### src/rtl/adc_promedio_movil.sv
// Sliding-window average of ADC samples over 2^LOG2_N entries.
// Asynchronous sample flag is synchronized and edge-detected on clk.
module adc_promedio_movil #(
  parameter int WIDTH  = 12,
  parameter int LOG2_N = 3
) (
  input  logic             clk,
  input  logic             rst,
  input  logic             clr,
  input  logic [WIDTH-1:0] dato_in,
  input  logic             listo_in,
  output logic [WIDTH-1:0] prom_out,
  output logic             prom_valid,
  output logic             ventana_llena,
  output logic             overrun
);

  localparam int N  = 1 << LOG2_N;
  localparam int SW = WIDTH + LOG2_N;

  localparam logic [LOG2_N:0]   NC      = {1'b1, {LOG2_N{1'b0}}};
  localparam logic [LOG2_N:0]   CNT_ONE = 1;
  localparam logic [LOG2_N-1:0] PTR_ONE = 1;

  typedef enum logic [1:0] {
    IDLE,
    READ,
    UPDATE,
    OUT
  } state_t;

  state_t            state_q;
  logic              s1_q, s2_q, s3_q;
  logic [LOG2_N-1:0] ptr_q;
  logic [LOG2_N:0]   cnt_q, cnt_d;
  logic [SW-1:0]     sum_q, sum_d;
  logic [WIDTH-1:0]  muestra_q, rd_q, viejo;
  logic [WIDTH-1:0]  prom_q;
  logic              valid_q, llena_q, ovr_q;
  logic              strobe, full, wr_en;
  logic [WIDTH-1:0]  mem_q [N];

  assign strobe = s2_q & ~s3_q;
  assign full   = (cnt_q == NC);
  assign viejo  = full ? rd_q : '0;
  assign sum_d  = sum_q + SW'(muestra_q) - SW'(viejo);
  assign cnt_d  = full ? cnt_q : cnt_q + CNT_ONE;
  assign wr_en  = (state_q == UPDATE) & ~rst & ~clr;

  always_ff @(posedge clk) begin
    if (rst) begin
      s1_q <= 1'b0;
      s2_q <= 1'b0;
      s3_q <= 1'b0;
    end else begin
      s1_q <= listo_in;
      s2_q <= s1_q;
      s3_q <= s2_q;
    end
  end

  // Buffer contents survive reset; only the bookkeeping is cleared.
  always_ff @(posedge clk) begin
    if (wr_en)
      mem_q[ptr_q] <= muestra_q;
    if (state_q == READ)
      rd_q <= mem_q[ptr_q];
  end

  always_ff @(posedge clk) begin
    if (rst || clr) begin
      state_q   <= IDLE;
      ptr_q     <= '0;
      cnt_q     <= '0;
      sum_q     <= '0;
      muestra_q <= '0;
      prom_q    <= '0;
      valid_q   <= 1'b0;
      llena_q   <= 1'b0;
      ovr_q     <= 1'b0;
    end else begin
      valid_q <= 1'b0;
      if (strobe && state_q != IDLE)
        ovr_q <= 1'b1;
      unique case (state_q)
        IDLE: begin
          if (strobe) begin
            muestra_q <= dato_in;
            state_q   <= READ;
          end
        end
        READ: begin
          state_q <= UPDATE;
        end
        UPDATE: begin
          sum_q   <= sum_d;
          ptr_q   <= ptr_q + PTR_ONE;
          cnt_q   <= cnt_d;
          llena_q <= (cnt_d == NC);
          state_q <= OUT;
        end
        OUT: begin
          if (full) begin
            prom_q  <= sum_q[SW-1:LOG2_N];
            valid_q <= 1'b1;
          end
          state_q <= IDLE;
        end
        default: state_q <= IDLE;
      endcase
    end
  end

  assign prom_out      = prom_q;
  assign prom_valid    = valid_q;
  assign ventana_llena = llena_q;
  assign overrun       = ovr_q;

endmodule

### config.mk
export PLATFORM = asap7
export DESIGN_NAME = adc_promedio_movil
export DESIGN_NICKNAME = d
export VERILOG_FILES = /design/src/rtl/adc_promedio_movil.sv
export SDC_FILE = /design/constraint.sdc
export NUM_CORES = 1
export LEC_CHECK = 0
export BUFFER_PORTS_ARGS = -buffer_cell BUFx2_ASAP7_75t_R
export CAP_MARGIN = 20
export CORE_AREA = 1 1 15.9 16.1
export CORNER = TC
export DETAILED_ROUTE_END_ITERATION = 10
export DIE_AREA = 0 0 16.9 17.1
export GPL_TIMING_DRIVEN = 0
export PLACE_DENSITY = 0.76
export SYNTH_ARGS = -nofsm -noshare
export SYNTH_HDL_FRONTEND = slang
export SYNTH_SLANG_ARGS = --single-unit
### constraint.sdc
# times in ps, capacitances in fF
create_clock -name clk -period 597 [get_ports clk]
set_input_delay 0 -clock clk [delete_from_list [all_inputs] [get_ports clk]]
set_output_delay 0 -clock clk [all_outputs]
set_load 5 [all_outputs]
=== Yosys cells after proc, flatten, opt, wreduce, memory -nomap -nowiden ===
Memory sizes are Yosys's and may differ from the RTL's. A register that Yosys moved wholly into a read port is not among the register bits.
Index checks and enable logic that the tools add are counted.

* Multiply operators: 0
* Add/subtract/negate cells: 4
* Shifts and indexed selects: 0
* Reduce and logical (&&, ||, !) cells: 7
* Bitwise operators: 7
* Divide/modulo/power cells: 0
* Magnitude comparators: 0
* Equal/unequal tests: 6
* Multiplexer cells: 7

{| class="wikitable"
|+ Operators by type and width
! kind !! count
|-
| 15-bit by 12-bit adder with 15-bit output || 1
|-
| 15-bit by 12-bit subtractor with 15-bit output || 1
|-
| 12-bit 2-to-1 mux || 1
|-
| 4-bit equality test (second input constant) || 2
|-
| 2-bit case mux with 4 select lines || 1
|-
| 4-bit by 1-bit adder with 4-bit output (second input constant) || 1
|-
| 2-bit equality test (second input constant) || 2
|-
| 4-bit 2-to-1 mux || 1
|-
| 1-bit inverter || 4
|-
| 2-bit AND reduction || 2
|-
| 3-bit by 1-bit adder with 3-bit output (second input constant) || 1
|-
| 1-bit AND || 3
|-
| 1-bit 2-to-1 mux || 3
|-
| 2-bit by 1-bit equality test with 1-bit output (second input constant) || 1
|-
| 2-bit logical NOT || 1
|-
| 2-bit 2-to-1 mux || 1
|-
| 2-bit inequality test (second input constant) || 1
|-
| 2-bit nonzero test || 1
|-
| 2-bit OR reduction || 1
|-
| 1-bit logical AND || 1
|-
| 1-bit logical OR || 1
|}

* Register bits after elaboration: 54
* RAM bits: 96
* Latch bits: 0
* Logic and storage cells: 44
* Memories kept: 1
* Bits of input ports: 16
* ROM bits: 0

{| class="wikitable"
|+ Memories
! memory !! words !! width !! rd ports !! clocked after memory_dff !! write ports !! line !! text
|-
| mem_q || 8 || 12 || 1 || 1 || 1 || 41 || <nowiki>logic [WIDTH-1:0] mem_q [N];</nowiki>
|}

=== Longest topological paths before layout ===
Gate-level depths: netlist of the first run.

* Depth in word-level cells: 5
* Depth in mapped cells: 13

=== Least setup slack after synthesis of the first run ===
OpenSTA, ideal clock, no wires.

* Path type: register -> register
* From: reg cnt_q[0]
* To: reg sum_q[12]
* Period minus slack after synthesis: 532.9 ps
* Stages on the path, launching flop included: 14
* Path buffers: 1
* Data arrival time: 526.1 ps
* Slack: 64.1 ps
* Data required time: 590.1 ps
* Setup time: 6.9 ps
* Path through: DFFHQNx1 INVx1 OR4x1 BUFx2 OR2x2 FAx1 FAx1 INVx1 AO221x1 AO21x1 AO21x2 AO21x1 OA211x2 OR4x1

* Longest elaborated chain between the ends: 3

{| class="wikitable"
|+ RTL lines
! what !! line !! text
|-
| start: declaration || 35 || <nowiki>logic [LOG2_N:0] cnt_q, cnt_d;</nowiki>
|-
| start signal: assignment || 98 || <nowiki>cnt_q <= cnt_d;</nowiki>
|-
| 4-bit equality test || 44 || <nowiki>assign full = (cnt_q == NC);</nowiki>
|-
| 12-bit 2-to-1 mux || 45 || <nowiki>assign viejo = full ? rd_q : '0;</nowiki>
|-
| 15-bit by 12-bit subtractor with 15-bit output || 46 || <nowiki>assign sum_d = sum_q + SW'(muestra_q) - SW'(viejo);</nowiki>
|-
| end signal: assignment || 96 || <nowiki>sum_q <= sum_d;</nowiki>
|-
| end: declaration || 36 || <nowiki>logic [SW-1:0] sum_q, sum_d;</nowiki>
|}

Every way passes these cells.
A chain may end at the register's enable or synchronous reset.

=== Final worst setup path of the first run ===
* From: reg cnt_q[0]
* To: reg sum_q[14]

Same word-level chain as after synthesis.

==> results.py, run 1 <==
metrics = {
    "status": {
        "status": "finished, final reports clean",
    },
    "global_route": {
        "grt-ovfl-total": 0,
        "grt_usage_pct": 10.6,
        "grt_pass1_wl_um": 3880,
        "grt_max_degree": 17,
        "grt_pass1_vias": 7690,
    },
    "clock_network": {
        "clock-root-buffer": "BUFx4",
        "cts_made_buffers": 17,
        "cts.htree.levels": 4,
        "path_clk_slew_ps": 18,
        "clock-sinks": 162,
        "cts.repair.resized": 0,
        "clk_latency_ps": 87,
        "clockBufferDepth": 2,
        "cts_tree": "done",
    },
    "setup_path": {
        "cp-end-kind": "flip-flop",
        "critPathLaunchType": "flip-flop",
        "crit_arrival_ps": 643,
        "worstPathMaxFanout": 10,
        "cp_top_family": "simple AND/OR/NAND/NOR gates",
        "r2r_setup_slack_ps": 26,
        "worst_r2r_endpoint": "sum_q[14]",
        "worstPathRequired_ps": 669,
        "r2r_cells": 12,
        "path_cells": "INVx1 -> OR4x1 -> BUFx2 -> OR2x2 -> FAx1 -> OA21x2 -> OA222x2 -> OR2x2 -> OR5x1 -> AO21x1 -> NAND2x1 -> OR4x1",
        "criticalPathCategory": "flip-flop to flip-flop",
        "path_buf_inv": 2,
        "rr_startpoint": "cnt_q[0]",
        "cp_slowest_cell": "FAx1",
        "critPathMaxStageDelay_ps": 121,
    },
    "placed_design": {
        "placed_cells": 1081,
        "place_ws_ps": 13.8,
        "gp_congestion": 0.645,
        "dpl_cell_area_um2": 125,
        "numPortBuffers": 30,
        "dp_hpwl_um": 1800,
    },
    "sta": {
        "worst_pin_slew_ps": 160,
        "fin_skew_ps": 6.43,
        "hold_viol": 0,
        "finalSetupViolCount": 0,
        "finalCriticalPeriod_ps": 571,
        "slew_violations": 0,
        "whs_ps": 9.51,
        "setup_tns_ps": 0,
        "timing.final.crit_share_pct": 95.6,
        "max_freq_mhz": 1750,
        "worst_slack_ps": 26.2,
        "relSlewSlack_pct": 50.1,
        "rsz0062_at_grt": "no",
    },
    "logic_synthesis": {
        "synth.avg_cell_area_um2": 0.128,
        "yosys.area.top_type": "DFFHQNx1",
        "synth_nets": 969,
        "synthTopCellsByArea": "DFFHQNx1, NAND2x1, OA21x2",
        "synth_cell_type_count": 33,
        "synth_area_um2": 120,
        "yosys.area_share.xor_xnor_pct": 3.48,
        "yosysSeqAreaShare_pct": 39.4,
        "ys_ff_latch": 162,
        "synth_compound_area_share_pct": 23.0,
        "synth_warnings": 1,
        "synthAdderAreaFrac_pct": 2.92,
        "synth_simple_gate_area_share_pct": 23.1,
        "synth_cells": 941,
        "synth_comb_area_leader": "simple AND/OR/NAND/NOR gates",
        "synth_top_cell_area_share_pct": 39.4,
    },
    "hold_path": {
        "hold_path.class": "input port to flip-flop",
        "hold_depth": 6,
        "min_from": "clr",
        "min_to": "sum_q[11]",
    },
    "die": {
        "io_pins": 31,
        "die_w_um": 16.9,
        "rows": 55,
        "start_util_pct": 54.4,
        "coreArea_um2": 221,
        "die_y_um": 17.1,
        "dieArea_um2": 289,
    },
    "layout": {
        "fin_cells": 1176,
        "final_area_um2": 136,
        "drive_gt1_share_pct": 43.8,
        "final_nets": 1081,
        "area_growth_pct": 13.5,
        "final_util_pct": 61.7,
        "antennaDiodeCount": 0,
    },
    "route": {
        "wire_per_inst_um": 2.13,
        "drt_wl_total_um": 2510,
        "dr.pass1.iters": 4,
        "drtAntennaViolNets": 0,
        "via_per_inst": 7.15,
        "drc": 0,
        "drtIter0Drc": 209,
        "num_vias": 8410,
    },
    "pwr": {
        "leakagePower_nw": 136,
        "p_total_mw": 0.726,
        "worst_ir_drop_vdd_v": 0.00240,
        "p_per_area_nw_per_um2": 5330,
    },
    "job": {
        "cap_viol_max_count": 0,
    },
}
==> cell usage after synthesis <==
| cell type | n |
|---|---|
| AOI21x1 | 28 |
| NOR2x1 | 6 |
| OAI21x1 | 4 |
| NAND2x1 | 188 |
| AO21x1 | 14 |
| OA21x2 | 114 |
| BUFx6f | 4 |
| AO33x2 | 1 |
| AO221x1 | 1 |
| AOI211x1 | 2 |
| INVx1 | 108 |
| MAJx2 | 8 |
| AND3x1 | 14 |
| OA31x2 | 3 |
| FAx1 | 12 |
| AND3x4 | 1 |
| XOR2x2 | 10 |
| OA211x2 | 80 |
| XNOR2x2 | 16 |
| OR3x1 | 40 |
| BUFx2 | 52 |
| AND2x2 | 17 |
| INVx2 | 1 |
| AND5x1 | 3 |
| BUFx3 | 7 |
| DFFHQNx1 | 162 |
| OR4x1 | 11 |
| OA222x2 | 1 |
| OR5x1 | 1 |
| OA22x2 | 1 |
| OR2x2 | 25 |
| AO21x2 | 1 |
| AND4x1 | 5 |
==> cell type report <==
| class | instances | area, um2 |
|---|---|---|
| fill | 1133 | 84.4 |
| multi-input combinational | 607 | 63.0 |
| sequential | 162 | 47.2 |
| timing repair buffer | 93 | 6.81 |
| buffer | 63 | 4.99 |
| inverter | 109 | 4.78 |
| clock buffer | 19 | 3.65 |
| tap | 110 | 3.21 |
| clock inverter | 13 | 2.48 |
==> worst min-delay path, delay by kind of cell <==
kind	cells	cell delay [ps]
buffers and inverters	2	31
AND/OR/NAND/NOR	3	52
AO/OA/AOI/OAI	1	24
==> cells in the final DEF (no fill, tap or decap), drive strengths merged, types with 2 or more instances in the layout <==
cell	count
NAND2	188
BUF	175
DFFHQN	162
INV	117
OA21	114
OA211	80
OR3	40
AOI21	28
OR2	25
AND2	17
XNOR2	16
AND3	15
AO21	15
FA	12
OR4	11
XOR2	10
MAJ	8
NOR2	6
AND4	5
CKINVDC	5
OAI21	4
AND5	3
OA31	3
AOI211	2
==> worst max path at each step <==
| stage | startpoint | to | slack (ps) | depth (start not counted) |
|---|---|---|---|---|
| after floorplan | cnt_q[0] | sum_q[12] | 64 | 13 |
| after global placement | cnt_q[0] | sum_q[12] | 12 | 13 |
| after detailed placement | cnt_q[0] | sum_q[12] | 14 | 13 |
| after CTS | cnt_q[0] | sum_q[12] | 7 | 13 |
| after global routing | cnt_q[0] | sum_q[14] | 11 | 12 |
| final | cnt_q[0] | sum_q[14] | 26 | 12 |
==> flip-flops by register name, summed over array words and instances (netlist names) <==
name and count:
ventana_llena 1, muestra_q 12, mem_q 96, s1_q 1, rd_q 12, s3_q 1, cnt_q 4, state_q 2
ptr_q 3, sum_q 15, s2_q 1, prom_out 12, overrun 1, prom_valid 1
==> cells by family (layout without fill, tap and decap cells) <==
group,count (synthesis),after routing
buffers and inverters,172,297
AND/OR/NAND/NOR,311,311
XOR/XNOR,26,26
adder cells (fa/ha/maj),20,20
AO/OA/AOI/OAI,250,250
flip-flops,162,162
==> per-layer routing <==
layer | GRT usage [%] | wire, um | up-vias
M7 | 0 | 0 | -
M6 | 0 | 0 | 0
M5 | 1.92 | 40 | 0
M4 | 2.51 | 233 | 57
M3 | 22.7 | 1300 | 411
M2 | 24.3 | 931 | 4629
M1 | - | - | 3313
==> what timing repair did <==
| item | in CTS | in global routing |
|---|---|---|
| setup endpoints to repair | 0 | 2 |
| hold buffers | 61 | 0 |
| endpoints found under the hold margin | 20 | 0 |
| setup buffers | 0 | 2 |
==> report_power, final <==
part	internal, mW	total [mW]	switching [mW]
Sequential	0.342	0.356	0.0140
Clock	0.140	0.282	0.142
Combinational	0.0507	0.0872	0.0365
No activity file was read; power rests on OpenSTA's default activity.
==> inputs of run 2 (changes only) <==
CORE_AREA = 1 1 17.3 17.5   (was 1 1 15.9 16.1)
DIE_AREA = 0 0 18.3 18.5   (was 0 0 16.9 17.1)
GPL_TIMING_DRIVEN = 1   (was 0)
PLACE_DENSITY = 0.66   (was 0.76)
==> run 2 against run 1 <==
Wire length shrank 11%. Sequential cell count is the same. Cell count shrank 3.8%. Via count shrank 5.3%. Combinational power shrank 4.7%. Sequential power is essentially flat. Clock skew grew 1.1 ps. Hold slack lost 2.2 ps. Clock power grew 7.1%. Setup slack gained 5.5 ps. Fmax grew 0.97%.
==> results.py, run 2 (synthesized netlist as in run 1, its figures left out) <==
metrics = {
    "status": {
        "status": "finished, final reports clean",
    },
    "setup_path": {
        "crit_arrival_ps": 643,
        "worstPathMaxFanout": 15,
        "r2r_cells": 13,
        "worst_r2r_endpoint": "sum_q[12]",
        "cp_slowest_cell": "OR4x1",
        "critPathLaunchType": "flip-flop",
        "cp-end-kind": "flip-flop",
        "worstPathRequired_ps": 675,
        "path_cells": "INVx1 -> OR4x1 -> OR2x2 -> FAx1 -> BUFx3 -> FAx1 -> INVx1 -> AO221x1 -> AO21x1 -> AO21x2 -> AO21x1 -> OA211x2 -> OR4x1",
        "critPathMaxStageDelay_ps": 79,
        "r2r_setup_slack_ps": 32,
        "criticalPathCategory": "flip-flop to flip-flop",
        "rr_startpoint": "cnt_q[0]",
    },
    "route": {
        "drt_wl_total_um": 2230,
        "num_vias": 7966,
        "drc": 0,
        "drtIter0Drc": 115,
        "dr.pass1.iters": 4,
        "drtAntennaViolNets": 0,
        "wire_per_inst_um": 1.97,
        "via_per_inst": 7.04,
    },
    "sta": {
        "finalSetupViolCount": 0,
        "timing.final.crit_share_pct": 94.7,
        "slew_violations": 0,
        "max_freq_mhz": 1770,
        "finalCriticalPeriod_ps": 565,
        "worst_pin_slew_ps": 241,
        "relSlewSlack_pct": 24.8,
        "rsz0062_at_grt": "no",
        "hold_viol": 0,
        "worst_slack_ps": 31.7,
        "setup_tns_ps": 0,
        "fin_skew_ps": 7.49,
    },
    "pwr": {
        "power_frac_seq_pct": 48.1,
        "p_switching_mw": 0.189,
        "pwr-share-clk_pct": 40.7,
        "p_int_mw": 0.552,
        "pwr-share-comb_pct": 11.2,
        "p_per_area_nw_per_um2": 5580,
        "leakagePower_nw": 128,
        "p_total_mw": 0.741,
        "p_sw_share_pct": 25.6,
        "worst_ir_drop_vdd_v": 0.00335,
    },
    "clock_network": {
        "clk_latency_ps": 87,
        "cts.repair.resized": 0,
        "clock-sinks": 162,
        "clockBufferDepth": 2,
        "cts_tree": "done",
        "clock-root-buffer": "BUFx4",
        "cts.htree.levels": 4,
        "path_clk_slew_ps": 17,
        "cts_made_buffers": 17,
    },
    "hold_path": {
        "hold_depth": 7,
        "min_from": "rst",
        "hold_path.class": "input port to flip-flop",
        "min_to": "s2_q",
    },
    "die": {
        "io_pins": 31,
        "rows": 60,
        "die_w_um": 18.3,
        "start_util_pct": 45.6,
        "dieArea_um2": 339,
        "coreArea_um2": 263,
        "die_y_um": 18.5,
    },
    "global_route": {
        "grt_pass1_wl_um": 3530,
        "grt_pass1_vias": 7127,
        "grt_usage_pct": 8.09,
        "grt-ovfl-total": 0,
        "grt_max_degree": 65,
    },
    "layout": {
        "largest-register": "mem_q",
        "reg_top3": "mem_q (96), sum_q (15)",
        "layout_commonest_cell": "NAND2x1",
        "final.fill_count": 1279,
        "final_nets": 1026,
        "fin_cells": 1131,
        "drive_gt1_share_pct": 40.9,
        "area_growth_pct": 10.6,
        "largest_reg_flops": 96,
        "final_cell_mix": "NAND2x1, DFFHQNx1, OA21x2",
        "antennaDiodeCount": 0,
    },
    "placed_design": {
        "numPortBuffers": 30,
        "place_ws_ps": 21.0,
        "gp_congestion": 0.561,
        "placed_cells": 1035,
        "dp_hpwl_um": 1430,
    },
    "job": {
        "cap_viol_max_count": 0,
    },
}
-- run 2: metal layers --
metal	wire length [um]	GRT usage, %
M2	945	19.1
M4	145	2.10
M3	1110	16.7
M5	26	1.37
M7	0	0
M6	0	0
-- run 2: worst max-delay path by stage --
stage                        start        end  slack [ps]
after floorplan           cnt_q[0]  sum_q[12]          64
after global placement    cnt_q[0]  sum_q[12]          32
after detailed placement  cnt_q[0]  sum_q[12]          21
after CTS                 cnt_q[0]  sum_q[12]          15
after global routing      cnt_q[0]  sum_q[12]          12
final                     cnt_q[0]  sum_q[12]          32
-- run 2: layout make-up --
cell class	instances	area, um2	area share, %
tap	120	3.50	2.64
multi-input combinational	607	63.0	47.4
clock inverter	11	2.49	1.88
clock buffer	21	4.24	3.20
inverter	109	4.78	3.60
sequential	162	47.3	35.6
timing repair buffer	101	7.48	5.63
-- run 2: timing repair --
action                                 4_1_cts  5_1_grt
setup buffers                                0        1
endpoints found under the hold margin       21        0
setup endpoints to repair                    0        1
hold buffers                                63        0
-- run 2: power by group through the flow --
stage	registers, mW	clock network (mW)	logic (mW)
floorplan	0.366	0	0.0709
global placement	0.367	0	0.0762
detailed placement	0.367	0	0.0767
CTS	0.357	0.306	0.0829
global route	0.357	0.315	0.0873
finish	0.356	0.302	0.0831
-- run 2: critical path: cells and delay by family, from the launching register on --
| kind | cells | cell delay (ps) |
|---|---|---|
| DFF | 1 | 65 |
| buffers and inverters | 3 | 71 |
| and+or+nand+nor | 3 | 157 |
| AOI/OAI and AO/OA | 5 | 161 |
| adders and majority gates | 2 | 99 |
-- run 2: through the flow --
stage	util, %	hold WS (ps)	instance area, um2
6_report	50.4	7.35	133
5_1_grt	50.4	5.88	133
4_1_cts	50.4	4.86	133
3_5_place_dp	46.1	20.0	121
3_3_place_gp	46.1	19.7	121
2_1_floorplan	-	-4.50	120
==> inputs of run 3 (changes only) <==
HOLD_SLACK_MARGIN = 8.0   (was default)
REMOVE_ABC_BUFFERS = 1   (was default)
==> run 3 against run 2 <==
Via count down 0.49%. Critical path type unchanged. Die area unchanged. Combinational power is essentially flat. Hold slack better by 5.4 ps. Sequential share of layout area grew 0.33 points. Setup slack improved by 1.3 ps. Core utilization shrank 0.46 points.
==> results.py, run 3 (synthesized netlist as in run 1, its figures left out) <==
metrics = {
    "status": {
        "status": "finished, final reports clean",
    },
    "sta": {
        "relSlewSlack_pct": 23.1,
        "finalCriticalPeriod_ps": 564,
        "max_freq_mhz": 1770,
        "hold_viol": 0,
        "fin_skew_ps": 6.73,
        "slew_violations": 0,
        "timing.final.crit_share_pct": 94.5,
        "setup_tns_ps": 0,
        "finalSetupViolCount": 0,
        "rsz0062_at_grt": "no",
        "worst_slack_ps": 33.0,
        "worst_pin_slew_ps": 246,
    },
    "clock_network": {
        "cts.htree.levels": 4,
        "clock-sinks": 162,
        "clock-root-buffer": "BUFx4",
        "clk_latency_ps": 86,
        "cts_tree": "done",
        "path_clk_slew_ps": 17,
        "clockBufferDepth": 2,
        "cts_made_buffers": 17,
    },
    "global_route": {
        "grt_pass1_vias": 7007,
        "grt_pass1_wl_um": 3450,
        "grt-ovfl-total": 0,
        "grt_max_degree": 69,
        "grt_usage_pct": 7.76,
    },
    "route": {
        "drtAntennaViolNets": 0,
        "highest_layer": "M5",
        "num_vias": 7927,
        "dr.pass1.iters": 4,
        "wl_m2_um": 959,
        "drtIter0Drc": 182,
        "wl_m3_um": 1030,
        "drc": 0,
        "drt_wl_total_um": 2150,
        "wl_m4_um": 134,
        "wire_per_inst_um": 1.90,
        "via_per_inst": 6.99,
    },
    "die": {
        "rows": 60,
        "die_w_um": 18.3,
        "die_y_um": 18.5,
        "coreArea_um2": 263,
        "dieArea_um2": 339,
        "io_pins": 31,
        "start_util_pct": 45.6,
    },
    "layout": {
        "antennaDiodeCount": 0,
        "final_cell_mix": "NAND2x1, DFFHQNx1, OA21x2",
        "largest-register": "mem_q",
        "final_util_pct": 50.0,
        "area_growth_pct": 9.62,
        "final.fill_count": 1320,
        "fin_cells": 1134,
        "final_nets": 1031,
        "drive_gt1_share_pct": 41.0,
        "layout_commonest_cell": "NAND2x1",
        "reg_top3": "mem_q (96), sum_q (15)",
        "largest_reg_flops": 96,
    },
    "pwr": {
        "p_total_mw": 0.726,
        "leakagePower_nw": 128,
        "worst_ir_drop_vdd_v": 0.00206,
        "p_per_area_nw_per_um2": 5520,
    },
    "setup_path": {
        "cp-end-kind": "flip-flop",
        "worstPathMaxFanout": 15,
        "criticalPathCategory": "flip-flop to flip-flop",
        "critPathLaunchType": "flip-flop",
        "worstPathRequired_ps": 674,
        "crit_arrival_ps": 641,
    },
    "placed_design": {
        "place_ws_ps": 25.0,
        "placed_cells": 1038,
        "gp_congestion": 0.564,
        "dp_hpwl_um": 1350,
        "numPortBuffers": 30,
    },
    "hold_path": {
        "hold_path.class": "input port to flip-flop",
    },
    "job": {
        "cap_viol_max_count": 0,
    },
}
==> run 3: cell types whose count changed in the layout (fill, tap and decap cells not counted) <==
cell,change
INVx3,-1
BUFx2,+6
CKINVDCx8,-1
INVx6,-1
INVx5,+2
CKINVDCx5p33,-2
BUFx10,+1
BUFx3,+3
BUFx4f,-1
CKINVDCx6p67,-3
==> run 3: repair_timing <==
action / 4_1_cts / 5_1_grt
gates resized for setup: 0 / 0
hold buffers: 65 / 0
hold endpoints to repair: 20 / 0
setup buffers: 0 / 1
endpoints found under the setup margin: 0 / 1
==> run 3: layer usage <==
metal	global-route usage, %	vias up
M1	-	3212
M2	19.3	4410
M3	15.1	275
M4	1.88	30
M5	1.48	0
M6	0	0
M7	0	-
==> run 3: critical path, cell delays in order (launching register included) <==
cell and delay, ps:
DFFHQNx1 65, INVx1 21, OR4x1 76, OR2x2 44, FAx1 72, BUFx3 32, FAx1 31, INVx1 19
AO221x1 34, AO21x1 26, AO21x2 33, AO21x1 29, OA211x2 37, OR4x1 33
==> run 3: cell type report <==
class | instances | area [um2] | share of cell area, %
sequential | 162 | 47.3 | 35.9
multi-input combinational | 607 | 63.0 | 47.9
inverter | 109 | 4.78 | 3.64
clock buffer | 25 | 4.62 | 3.51
tap | 120 | 3.50 | 2.66
timing repair buffer | 106 | 7.89 | 6.00
clock inverter | 5 | 0.496 | 0.377
==> run 3: per-stage QoR <==
stage | instance area (um2) | hold WS (ps)
final | 132 | 12.8
after global routing | 132 | 9.49
after CTS | 131 | 11.2
after detailed placement | 122 | 20.2
after global placement | 122 | 20.4
after floorplan | 115 | -4.50
==> run 3: worst paths after layout <==
| path | from | end | slack (ps) | depth (start not counted) |
|---|---|---|---|---|
| hold reg to reg | s1_q | s2_q | 49 | 1 |
| setup reg to reg | cnt_q[0] | sum_q[12] | 33 | 13 |
| hold / removal | dato_in[5] | muestra_q[5] | 13 | 6 |
| setup / recovery | cnt_q[0] | sum_q[12] | 33 | 13 |
==> run 3: report_power, final <==
group,total (mW),internal (mW),switching (mW)
logic,0.0834,0.0499,0.0335
clock network,0.285,0.162,0.123
registers,0.357,0.343,0.0143
